==> src/rtl/aes_stream_ctrl.sv <==
// aes_stream_ctrl
// Stream front end for aes_top. Collects command packets from a 32-bit
// AXI-Stream slave, assembles 128-bit blocks and 128/256-bit keys, fires a
// single en_key/en_cipher/en_decipher strobe, waits for the core's en_o, and
// returns each result block as four 32-bit words on an AXI-Stream master.
//
// Ports
//   clk, reset                 clock, asynchronous active-high reset
//   s_axis_tdata/tvalid/tlast  command/payload input stream
//   s_axis_tready              input word accepted when high
//   m_axis_tdata/tvalid/tlast  result output stream
//   m_axis_tready              downstream ready
//   en_key/en_cipher/en_decipher  one-cycle start strobes to the core
//   aes128_mode/aes256_mode    key-size levels, exactly one high
//   aes_key, aes_in_blk        key (MSB-aligned) and input block to the core
//   aes_out_blk, en_o          core result and its done pulse
//   busy                       high whenever the controller is not idle
//   err_cnt                    malformed packet count, saturates at 255
module aes_stream_ctrl #(
   parameter int DATA_W = 32,
   parameter int KEY_S  = 256,
   parameter int BLK_S  = 128
) (
   input  logic              clk,
   input  logic              reset,
   input  logic [DATA_W-1:0] s_axis_tdata,
   input  logic              s_axis_tvalid,
   input  logic              s_axis_tlast,
   output logic              s_axis_tready,
   output logic [DATA_W-1:0] m_axis_tdata,
   output logic              m_axis_tvalid,
   output logic              m_axis_tlast,
   input  logic              m_axis_tready,
   output logic              en_cipher,
   output logic              en_decipher,
   output logic              en_key,
   output logic              aes128_mode,
   output logic              aes256_mode,
   output logic [KEY_S-1:0]  aes_key,
   output logic [BLK_S-1:0]  aes_in_blk,
   input  logic [BLK_S-1:0]  aes_out_blk,
   input  logic              en_o,
   output logic              busy,
   output logic [7:0]        err_cnt
);

   localparam int OUT_WORDS = BLK_S / DATA_W;

   typedef enum logic [2:0] {
      ST_IDLE, ST_RECV, ST_START, ST_WAIT, ST_SEND, ST_DRAIN
   } state_t;

   state_t             state_reg, state_next;
   logic               live_reg;      // holds tready low until the first clock after reset
   logic [3:0]         cmd_reg;
   logic [3:0]         cnt_reg;
   logic [KEY_S-1:0]   asm_reg;
   logic [KEY_S-1:0]   key_reg;
   logic [BLK_S-1:0]   blk_reg;
   logic [BLK_S-1:0]   out_reg;
   logic [1:0]         idx_reg;
   logic [7:0]         err_reg;
   logic               mode256_reg;

   logic               s_hs, m_hs;
   logic               cmd_hs, recv_hs, load_done, err_inc, capture;
   logic               cmd_valid;
   logic [3:0]         cnt_inc, exp_cnt;
   logic [KEY_S-1:0]   asm_shift;
   logic [DATA_W-1:0]  out_word [OUT_WORDS];

   // Result block split into stream words, word 0 taken from the MSBs.
   genvar gi;
   generate
      for (gi = 0; gi < OUT_WORDS; gi++) begin : g_out_word
         assign out_word[gi] = out_reg[BLK_S-1-DATA_W*gi -: DATA_W];
      end
   endgenerate

   assign s_axis_tready = live_reg &
                          ((state_reg == ST_IDLE) || (state_reg == ST_RECV) ||
                           (state_reg == ST_DRAIN));
   assign m_axis_tvalid = (state_reg == ST_SEND);
   assign m_axis_tlast  = (state_reg == ST_SEND) && (idx_reg == 2'd3);
   assign m_axis_tdata  = out_word[idx_reg];
   assign en_cipher     = (state_reg == ST_START) && cmd_reg[0];
   assign en_decipher   = (state_reg == ST_START) && cmd_reg[1];
   assign en_key        = (state_reg == ST_START) && cmd_reg[2];
   assign aes256_mode   = mode256_reg;
   assign aes128_mode   = ~mode256_reg;
   assign aes_key       = key_reg;
   assign aes_in_blk    = blk_reg;
   assign busy          = (state_reg != ST_IDLE);
   assign err_cnt       = err_reg;

   assign s_hs      = s_axis_tvalid & s_axis_tready;
   assign m_hs      = m_axis_tvalid & m_axis_tready;
   assign cnt_inc   = cnt_reg + 4'd1;
   // Only a key command honours the size bit; blocks are always 4 words.
   assign exp_cnt   = (cmd_reg[2] & cmd_reg[3]) ? 4'd8 : 4'd4;
   // Words enter at the bottom, so the first word ends up at the top.
   assign asm_shift = {asm_reg[KEY_S-DATA_W-1:0], s_axis_tdata};

   always_comb begin
      case (s_axis_tdata[2:0])
         3'b001, 3'b010, 3'b100: cmd_valid = 1'b1;
         default:                cmd_valid = 1'b0;
      endcase
   end

   always_comb begin
      state_next = state_reg;
      cmd_hs     = 1'b0;
      recv_hs    = 1'b0;
      load_done  = 1'b0;
      err_inc    = 1'b0;
      capture    = 1'b0;
      case (state_reg)
         ST_IDLE: begin
            if (s_hs) begin
               cmd_hs = 1'b1;
               if (cmd_valid) begin
                  state_next = ST_RECV;
               end else begin
                  err_inc    = 1'b1;
                  state_next = s_axis_tlast ? ST_IDLE : ST_DRAIN;
               end
            end
         end
         ST_RECV: begin
            if (s_hs) begin
               recv_hs = 1'b1;
               if (cnt_inc == exp_cnt) begin
                  if (s_axis_tlast) begin
                     load_done  = 1'b1;
                     state_next = ST_START;
                  end else begin
                     err_inc    = 1'b1;
                     state_next = ST_DRAIN;
                  end
               end else if (s_axis_tlast) begin
                  err_inc    = 1'b1;
                  state_next = ST_IDLE;
               end
            end
         end
         ST_START: state_next = ST_WAIT;
         ST_WAIT: begin
            if (en_o) begin
               if (cmd_reg[2]) begin
                  state_next = ST_IDLE;
               end else begin
                  capture    = 1'b1;
                  state_next = ST_SEND;
               end
            end
         end
         ST_SEND: begin
            if (m_hs && (idx_reg == 2'd3)) state_next = ST_IDLE;
         end
         ST_DRAIN: begin
            if (s_hs && s_axis_tlast) state_next = ST_IDLE;
         end
         default: state_next = ST_IDLE;
      endcase
   end

   always_ff @(posedge clk or posedge reset) begin
      if (reset) begin
         state_reg   <= ST_IDLE;
         live_reg    <= 1'b0;
         cmd_reg     <= '0;
         cnt_reg     <= '0;
         asm_reg     <= '0;
         key_reg     <= '0;
         blk_reg     <= '0;
         out_reg     <= '0;
         idx_reg     <= '0;
         err_reg     <= '0;
         mode256_reg <= 1'b0;
      end else begin
         state_reg <= state_next;
         live_reg  <= 1'b1;
         if (cmd_hs) begin
            cmd_reg <= s_axis_tdata[3:0];
            cnt_reg <= '0;
         end
         if (recv_hs) begin
            asm_reg <= asm_shift;
            cnt_reg <= cnt_inc;
         end
         if (load_done) begin
            if (cmd_reg[2]) begin
               mode256_reg <= cmd_reg[3];
               key_reg     <= cmd_reg[3] ? asm_shift
                                         : {asm_shift[BLK_S-1:0], {(KEY_S-BLK_S){1'b0}}};
            end else begin
               blk_reg <= asm_shift[BLK_S-1:0];
            end
         end
         if (err_inc && (err_reg != 8'hFF)) err_reg <= err_reg + 8'd1;
         if (capture) begin
            out_reg <= aes_out_blk;
            idx_reg <= '0;
         end else if (m_hs) begin
            idx_reg <= idx_reg + 2'd1;
         end
      end
   end

endmodule

==> config.mk <==
export PLATFORM = ihp-sg13g2
export DESIGN_NAME = aes_stream_ctrl
export DESIGN_NICKNAME = d
export VERILOG_FILES = /design/src/rtl/aes_stream_ctrl.sv
export SDC_FILE = /design/constraint.sdc
export NUM_CORES = 2
export LEC_CHECK = 0
export ABC_AREA = 1
export BUFFER_PORTS_ARGS = -buffer_cell sg13g2_buf_2
export CORE_ASPECT_RATIO = 0.7
export CORE_MARGIN = 20
export CORE_UTILIZATION = 60
export CTS_BUF_LIST = sg13g2_buf_16
export DETAILED_ROUTE_END_ITERATION = 8
export PLACE_DENSITY_LB_ADDON = 0.1
export SLEW_MARGIN = 20
export SYNTH_ARGS = -nofsm -noshare
export SYNTH_HDL_FRONTEND = slang
export SYNTH_SLANG_ARGS = --single-unit
==> constraint.sdc <==
create_clock -name clk -period 30.8 [get_ports clk]
set_input_delay 1.54 -clock clk [delete_from_list [all_inputs] [get_ports clk]]
set_output_delay 1.54 -clock clk [all_outputs]
set_load 0.1 [all_outputs]
==> ihp-sg13g2_excerpts/config.mk <==
# Some lines of ihp-sg13g2/config.mk
# The design's config.mk overrides what is set with ?=.
export DONT_USE_CELLS += \
sg13g2_lgcp_1 \
sg13g2_sighold \
sg13g2_slgcp_1 \
sg13g2_dfrbp_2
export IO_PLACER_V ?= Metal2
export IO_PLACER_H ?= Metal3
export MIN_ROUTING_LAYER    ?= Metal2
export MAX_ROUTING_LAYER    ?= Metal5
==> ihp-sg13g2_excerpts/tech.lef <==
# Some lines of ihp-sg13g2/lef/sg13g2_tech.lef
LAYER Metal2
  TYPE ROUTING ;
  DIRECTION VERTICAL ;
  PITCH 0.48 ;
  WIDTH 0.20 ;
END Metal2
LAYER Metal3
  TYPE ROUTING ;
  DIRECTION HORIZONTAL ;
  PITCH 0.42 ;
  WIDTH 0.20 ;
END Metal3
LAYER Metal4
  TYPE ROUTING ;
  DIRECTION VERTICAL ;
  PITCH 0.48 ;
  WIDTH 0.20 ;
END Metal4
LAYER Metal5
  TYPE ROUTING ;
  DIRECTION HORIZONTAL ;
  PITCH 0.42 ;
  WIDTH 0.20 ;
END Metal5
# Some lines of ihp-sg13g2/lef/sg13g2_stdcell.lef
SITE CoreSite
  CLASS CORE ;
  SIZE 0.48 BY 3.78 ;
END CoreSite
==> ihp-sg13g2_excerpts/setRC.tcl <==
# Some lines of ihp-sg13g2/setRC.tcl
# kohm/um and pF/um, for estimates until the routed wires are extracted.
set_layer_rc -layer Metal2 -resistance 2.53519E-03 -capacitance 1.69121E-04
set_layer_rc -layer Metal3 -resistance 1.54329E-03 -capacitance 1.82832E-04
set_layer_rc -layer Metal4 -resistance 6.31424E-04 -capacitance 1.66454E-04
set_layer_rc -layer Metal5 -resistance 6.84051E-04 -capacitance 8.57431E-05
set_wire_rc -signal -resistance 2.07259E-03 -capacitance 1.73072E-04
set_wire_rc -clock -resistance 2.48603E-03 -capacitance 1.44812E-04
==> ihp-sg13g2_excerpts/cells.lib <==
/* Parts of the Liberty data used for synthesis and timing (excerpt, values as in the source). It
   holds, for a selection of cell families, the type with the most total area after synthesis. Some
   cells of the worst setup path after synthesis are included. Some of that path's arcs have their
   delay table, with only the index points near the path's slews and loads. Further tables are
   examples, with their first few index points only. Other cells, attributes and tables are omitted.
   */
/* ihp-sg13g2/lib/sg13g2_stdcell_typ_1p20V_25C.lib */
library (sg13g2_stdcell_typ_1p20V_25C) {
  delay_model : table_lookup;
  capacitive_load_unit (1,pf);
  leakage_power_unit : "1pW";
  time_unit : "1ns";
  voltage_unit : "1V";
  input_threshold_pct_fall : 50;
  input_threshold_pct_rise : 50;
  nom_temperature : 25;
  nom_voltage : 1.2;
  output_threshold_pct_fall : 50;
  output_threshold_pct_rise : 50;
  slew_lower_threshold_pct_fall : 20;
  slew_lower_threshold_pct_rise : 20;
  slew_upper_threshold_pct_fall : 80;
  slew_upper_threshold_pct_rise : 80;
  operating_conditions (sg13g2_stdcell_typ_1p20V_25C) {
    process : 1;
    temperature : 25;
    voltage : 1.2;
  }
  power_lut_template (POWER_7x7ds1) {
    variable_1 : input_transition_time;
    variable_2 : total_output_net_capacitance;
  }
  lu_table_template (TIMING_DELAY_7x7ds1) {
    variable_1 : input_net_transition;
    variable_2 : total_output_net_capacitance;
  }
  power_lut_template (passive_POWER_7x1ds1) {
    variable_1 : input_transition_time;
  }
  cell (sg13g2_buf_4) {
    area : 14.5152;
    pin (X) {
      direction : "output";
      function : "A";
      timing () {
        related_pin : "A";
        timing_sense : positive_unate;
        timing_type : combinational;
        cell_rise (TIMING_DELAY_7x7ds1) {
          index_1 ("0.0186, 0.0966");
          index_2 ("0.001, 0.0936");
          values ( \
            "0.0708627, 0.146472", \
            "0.112562, 0.189354" \
          );
        }
      }
    }
    pin (A) {
      direction : "input";
      capacitance : 0.00370215;
    }
  }
  cell (sg13g2_dfrbpq_1) {
    area : 48.9888;
    cell_leakage_power : 510.516;
    pin (Q) {
      direction : "output";
      function : "IQ";
      timing () {
        related_pin : "CLK";
        timing_sense : non_unate;
        timing_type : rising_edge;
        cell_rise (TIMING_DELAY_7x7ds1) {
          index_1 ("0.0186, 0.0966");
          index_2 ("0.001, 0.0234");
          values ( \
            "0.156312, 0.221556", \
            "0.193883, 0.259702" \
          );
        }
      }
    }
    pin (CLK) {
      direction : "input";
      capacitance : 0.00276968;
      internal_power () {
        rise_power (passive_POWER_7x1ds1) {
          index_1 ("0.0186, 0.0966, 0.174");
          values ( \
            "0.0110468, 0.0106605, 0.0106869" \
          );
        }
      }
    }
    pin (D) {
      direction : "input";
      capacitance : 0.00141962;
    }
    pin (RESET_B) {
      direction : "input";
      capacitance : 0.00508666;
    }
    ff (IQ,IQN) {
      clear : "RESET_B'";
      clocked_on : "CLK";
      next_state : "D";
    }
  }
  cell (sg13g2_inv_1) {
    area : 5.4432;
    pin (Y) {
      direction : "output";
      function : "!(A)";
      timing () {
        related_pin : "A";
        timing_sense : negative_unate;
        timing_type : combinational;
        cell_fall (TIMING_DELAY_7x7ds1) {
          index_1 ("0.0186, 0.0966, 0.174, 0.3294, 0.6408, 1.263");
          index_2 ("0.001, 0.0234");
          values ( \
            "0.0198838, 0.0721482", \
            "0.0396842, 0.11785", \
            "0.0504068, 0.151895", \
            "0.0639681, 0.20284", \
            "0.0825663, 0.278092", \
            "0.10692, 0.382434" \
          );
        }
      }
    }
    pin (A) {
      direction : "input";
      capacitance : 0.00286745;
    }
  }
  cell (sg13g2_nand2_1) {
    area : 7.2576;
    cell_leakage_power : 81.2456;
    pin (Y) {
      direction : "output";
      function : "!(A*B)";
    }
    pin (A) {
      direction : "input";
      capacitance : 0.00288593;
    }
    pin (B) {
      direction : "input";
      capacitance : 0.00297812;
    }
  }
  cell (sg13g2_nor2_1) {
    area : 7.2576;
    pin (Y) {
      direction : "output";
      function : "!(A+B)";
      timing () {
        related_pin : "B";
        timing_sense : negative_unate;
        timing_type : combinational;
        cell_rise (TIMING_DELAY_7x7ds1) {
          index_1 ("0.0186, 0.0966, 0.174");
          index_2 ("0.039, 0.0648, 0.108");
          values ( \
            "0.257977, 0.406183, 0.654438", \
            "0.293381, 0.442158, 0.690831", \
            "0.327929, 0.476635, 0.725244" \
          );
        }
      }
    }
    pin (A) {
      direction : "input";
      capacitance : 0.00304068;
    }
    pin (B) {
      direction : "input";
      capacitance : 0.00291906;
    }
  }
  cell (sg13g2_nor3_2) {
    area : 16.3296;
    pin (Y) {
      direction : "output";
      function : "!(A+B+C)";
      timing () {
        related_pin : "C";
        timing_sense : negative_unate;
        timing_type : combinational;
        cell_rise (TIMING_DELAY_7x7ds1) {
          index_1 ("0.0186, 0.0966");
          index_2 ("0.078, 0.1296");
          values ( \
            "0.390759, 0.617562", \
            "0.420789, 0.648393" \
          );
        }
      }
    }
    pin (A) {
      direction : "input";
      capacitance : 0.00575969;
    }
    pin (B) {
      direction : "input";
      capacitance : 0.0057518;
    }
    pin (C) {
      direction : "input";
      capacitance : 0.00557185;
    }
  }
  cell (sg13g2_o21ai_1) {
    area : 9.072;
    cell_leakage_power : 126.64;
    pin (Y) {
      direction : "output";
      function : "!((A1+A2)*B1)";
      internal_power () {
        related_pin : "B1";
        rise_power (POWER_7x7ds1) {
          index_1 ("0.0186, 0.0966, 0.174");
          index_2 ("0.001, 0.0234, 0.039");
          values ( \
            "0.00172614, 0.00224959, 0.00224182", \
            "0.00156982, 0.00200902, 0.00204874", \
            "0.00172095, 0.00186158, 0.00200056" \
          );
        }
      }
    }
    pin (A1) {
      direction : "input";
      capacitance : 0.00337155;
    }
    pin (A2) {
      direction : "input";
      capacitance : 0.0033406;
    }
    pin (B1) {
      direction : "input";
      capacitance : 0.00320963;
    }
  }
}
Use of the excerpt's cells after synthesis
{"cell_type": "dfrbpq_1", "count": 759, "area_um2": 37182.5}
{"cell_type": "o21ai_1", "count": 808, "area_um2": 7330.2}
{"cell_type": "nand2_1", "count": 775, "area_um2": 5624.6}
{"cell_type": "inv_1", "count": 282, "area_um2": 1535.0}
{"cell_type": "buf_4", "count": 77, "area_um2": 1117.7}
{"cell_type": "nor2_1", "count": 50, "area_um2": 362.9}
{"cell_type": "nor3_2", "count": 2, "area_um2": 32.7}
{"cell_type": "other types (24)", "count": 360, "area_um2": 4868.6}
{"cell_type": "total", "count": 3113, "area_um2": 58054.1}

Worst setup path after synthesis, arc by arc
No wires, ideal clock.
{"block": "synth_launch", "kind": "reg2out", "launch_clock_arrival_ns": 0.0000}
{"cell_type": "dfrbpq_1", "pins": "CLK to Q", "edges": "rise to rise", "input_slew_ns": 0.0000, "fanout": 1, "load_cap_pF": 0.0039, "arc_delay_ns": 0.1557, "t_out_ns": 0.1557}
{"cell_type": "buf_4", "pins": "A to X", "edges": "rise to rise", "input_slew_ns": 0.0281, "fanout": 7, "load_cap_pF": 0.0268, "arc_delay_ns": 0.0971, "t_out_ns": 0.2527}
{"cell_type": "inv_1", "pins": "A to Y", "edges": "rise to fall", "input_slew_ns": 0.0439, "fanout": 3, "load_cap_pF": 0.0115, "arc_delay_ns": 0.0548, "t_out_ns": 0.3075}
{"cell_type": "nor3_2", "pins": "C to Y", "edges": "fall to rise", "input_slew_ns": 0.0454, "fanout": 4, "load_cap_pF": 0.1084, "arc_delay_ns": 0.5350, "t_out_ns": 0.8426}
{"cell_type": "inv_1", "pins": "A to Y", "edges": "rise to fall", "input_slew_ns": 0.6951, "fanout": 2, "load_cap_pF": 0.0056, "arc_delay_ns": 0.1268, "t_out_ns": 0.9693}
{"cell_type": "nor2_1", "pins": "B to Y", "edges": "fall to rise", "input_slew_ns": 0.1120, "fanout": 2, "load_cap_pF": 0.1031, "arc_delay_ns": 0.6694, "t_out_ns": 1.6387}
{"block": "synth_path_end", "arrival_ns": 1.6387, "t_required_ns": 29.2600, "slack_ns": 27.6213}

==> results.py <==
metrics = {
    "floorplan": {
        "die_x_um": 412,
        "design.portCount": 599,
        "tapcell.inserted": 0,
        "die_area_um2": 124000,
        "rows": 68,
        "start_util_pct": 60.8,
        "coreArea_um2": 95500,
        "fp.dieH_um": 300,
    },
    "grt": {
        "antenna_found_initial": 0,
        "grt_pass1_wl_um": 197000,
        "grt_usage_pct": 13.6,
        "grt_max_degree": 17,
        "grt-ovfl-total": 0,
        "grt_pass1_vias": 26000,
    },
    "sta": {
        "fin_crit_sh_pct": 12.0,
        "drv_fanout": 1,
        "hold_violations": 0,
        "tightest_slew_ns": 0.400,
        "slew_headroom_pct": 84.0,
        "holdWs_ns": 0.282,
        "tns_ns": 0,
        "fmax_mhz": 271,
        "rsz0062_at_grt": "false",
        "skew_ns": 0.00829,
        "drv_slew": 0,
        "finalSetupViolCount": 0,
        "post-route-min-period_ns": 3.70,
    },
    "finish": {
        "area_growth_pct": 18.7,
        "layout.filler_cells": 4058,
        "multi_input_area_um2": 16600,
        "fin_nets": 4193,
        "seq_area_um2": 37200,
        "final_layout_size_suffix_gt1_share_pct": 17.9,
        "largest_reg_flops": 256,
        "n_antenna_cell": 0,
        "utilization_pct": 72.2,
    },
    "cts": {
        "numClockSinks": 759,
        "cts-root-buf": "buf_16",
        "cts_tree": "done",
        "clock_path_buffers": 3,
        "numCtsBuffers": 112,
        "htreeDepth": 4,
        "post_cts_resized": 0,
        "cts_hold_buffers": 0,
        "clkTransAtPathRegs_ns": 0.02,
        "clk_latency_ns": 0.34,
        "cts_setup_buffers": 0,
    },
    "logic_synthesis": {
        "ys_top_cells_by_area": "dfrbpq_1 (64%), o21ai_1 (13%), nand2_1 (9.7%), mux2_1 (4.0%), inv_1 (2.6%)",
        "synth_mux_area_share_pct": 4.00,
        "seq_area_frac_synth_pct": 64.0,
        "syn_nets": 3279,
        "synth_top_area_share_pct": 64.0,
        "yosysMostFrequentCell": "o21ai_1",
        "ys.flop_type": "dfrbpq_1",
        "yosys.area_share.simple_pct": 11.0,
        "syn_inst": 3113,
        "ys_top_cells_by_count": "o21ai_1 (808), nand2_1 (775), dfrbpq_1 (759)",
        "synth.distinct_cells": 31,
        "synth_warnings": 1,
        "synth_comb_area_leader": "compound AO/OA/AOI/OAI gates",
        "avgSynthCellArea_um2": 18.6,
        "synth_top_cell_by_area": "dfrbpq_1",
        "synth-compound-area-share_pct": 13.5,
        "syn_area_um2": 58100,
        "synth_xor_area_share_pct": 0.100,
        "synth_seq_cells": 759,
    },
    "drt": {
        "drtPass1Iterations": 5,
        "first_iter_violations": 1485,
        "wl_per_cell_um": 33.6,
        "ant_nets": 0,
        "wl_um": 135000,
        "vias_per_cell": 6.22,
        "num_vias": 25100,
        "drc": 0,
    },
    "worst_setup_path": {
        "critPathKind": "input port to async pin",
        "crit_required_ns": 30.96,
        "setup.worst_path.start_class": "input port",
        "endpoint_kind": "async pin",
        "worst-path-max-fanout": 8,
        "cp.arrival_ns": 3.85,
    },
    "pwr": {
        "switchingPower_uw": 826,
        "powerDensity_nw_per_um2": 44.8,
        "clkPwrFrac_pct": 26.4,
        "combinationalPowerShare_pct": 19.4,
        "p_leak_uw": 2.18,
        "p_sw_share_pct": 26.7,
        "power.internal_uw": 2260,
        "sequentialPowerShare_pct": 54.1,
        "ir_worst_vdd_uv": 1030,
    },
    "place": {
        "portBuffers": 598,
        "place_congestion": 0.576,
        "dp_hpwl_um": 110000,
    },
    "status": {
        "violations": "fanout limit",
        "outcome": "finished, violations left",
    },
    "run": {
        "maxCapViolCount": 0,
    },
    "hold_path": {
        "hold_class": "register to register",
    },
}
==> kinds of logic (layout without fill, tap and decap cells) <==
group | after synthesis | in the layout
AND/OR/NAND/NOR | 864 | 864
AO/OA/AOI/OAI | 856 | 856
flip-flops | 759 | 759
buffers and inverters | 501 | 1415
multiplexers | 128 | 128
XOR/XNOR | 4 | 4
other | 1 | 1
==> final cells by class <==
cell class / count / share of cell area [%]
Inverter: 284 / 2.25
Sequential cell: 759 / 53.9
Clock inverter: 1 / 0.00790
Timing Repair Buffer: 1017 / 12.3
Multi-Input combinational cell: 1852 / 24.1
Clock buffer: 113 / 7.44
Tie cell: 1 / 0.0105
==> power by group through the flow <==
stage	clock (uW)	sequential (uW)	combinational, uW
2_1_floorplan	0	1810	326
3_3_place_gp	0	1680	583
3_5_place_dp	0	1680	595
4_1_cts	815	1670	598
5_1_grt	846	1690	650
6_report	816	1670	601
==> worst max-delay path, cell delays in order <==
cell   delay, ns
buf_2       0.06
inv_1       0.11
buf_1       0.26
buf_1       0.22
buf_1       0.24
buf_1       0.21
buf_1       0.21
buf_1       0.24
buf_1       0.25
buf_1       0.26
buf_1       0.25
==> final timing paths <==
path                                                from                         end  depth (start not counted)  slack, ns
worst max-delay path                               reset    aes_key[244]$_DFFE_PP0P_                         11      27.10
worst min-delay path            asm_reg[112]$_DFFE_PP0P_    asm_reg[144]$_DFFE_PP0P_                          2       0.28
worst max register to register  state_reg[0]$_DFFE_PP0P_    aes_key[106]$_DFFE_PP0P_                         15      28.24
worst min register to register  asm_reg[112]$_DFFE_PP0P_    asm_reg[144]$_DFFE_PP0P_                          2       0.28
max in group clk                  idx_reg[0]$_DFFE_PP0P_            m_axis_tdata[24]                          7      27.26
min in group asynchronous                          reset  aes_in_blk[23]$_DFFE_PP0P_                          2       1.51
==> through the flow <==
step	cells	total power (uW)	instance area [um^2]	setup slack (ns)
2_1_floorplan	3113	2140	58100	16.33
4_1_cts	4027	3090	68900	27.16
5_1_grt	4027	3180	68900	26.96
6_report	4027	3090	68900	27.10
3_3_place_gp	3913	2260	63800	26.92
3_5_place_dp	3913	2280	63800	26.78
==> cells in the final DEF, fill, tap and decap left out <==
cell type,count
a21oi_1,14
a21oi_2,1
tiehi,1
inv_2,1
and3_1,1
mux2_1,128
nor3_1,7
buf_1,419
nor3_2,2
nand2_2,1
dfrbpq_1,759
buf_2,598
nor2b_1,5
inv_4,1
nand2b_1,2
o21ai_1,808
nand3_1,16
nand2_1,775
nor2b_2,1
nor2_2,1
xor2_1,2
nor4_1,1
nor2_1,50
a22oi_1,32
a21o_1,1
xnor2_1,2
nand4_1,2
inv_1,283
buf_16,113
==> layer usage <==
layer	up-vias	share of wire [%]	wire (um)	global-route usage, %
Metal1	12600	-	-	-
Metal2	12000	49	65900	30.8
Metal3	512	48	65500	24.1
Metal4	5	2.8	3850	0.446
Metal5	-	0.016	21	0
Note: power is estimated with default switching activity, not from simulation.
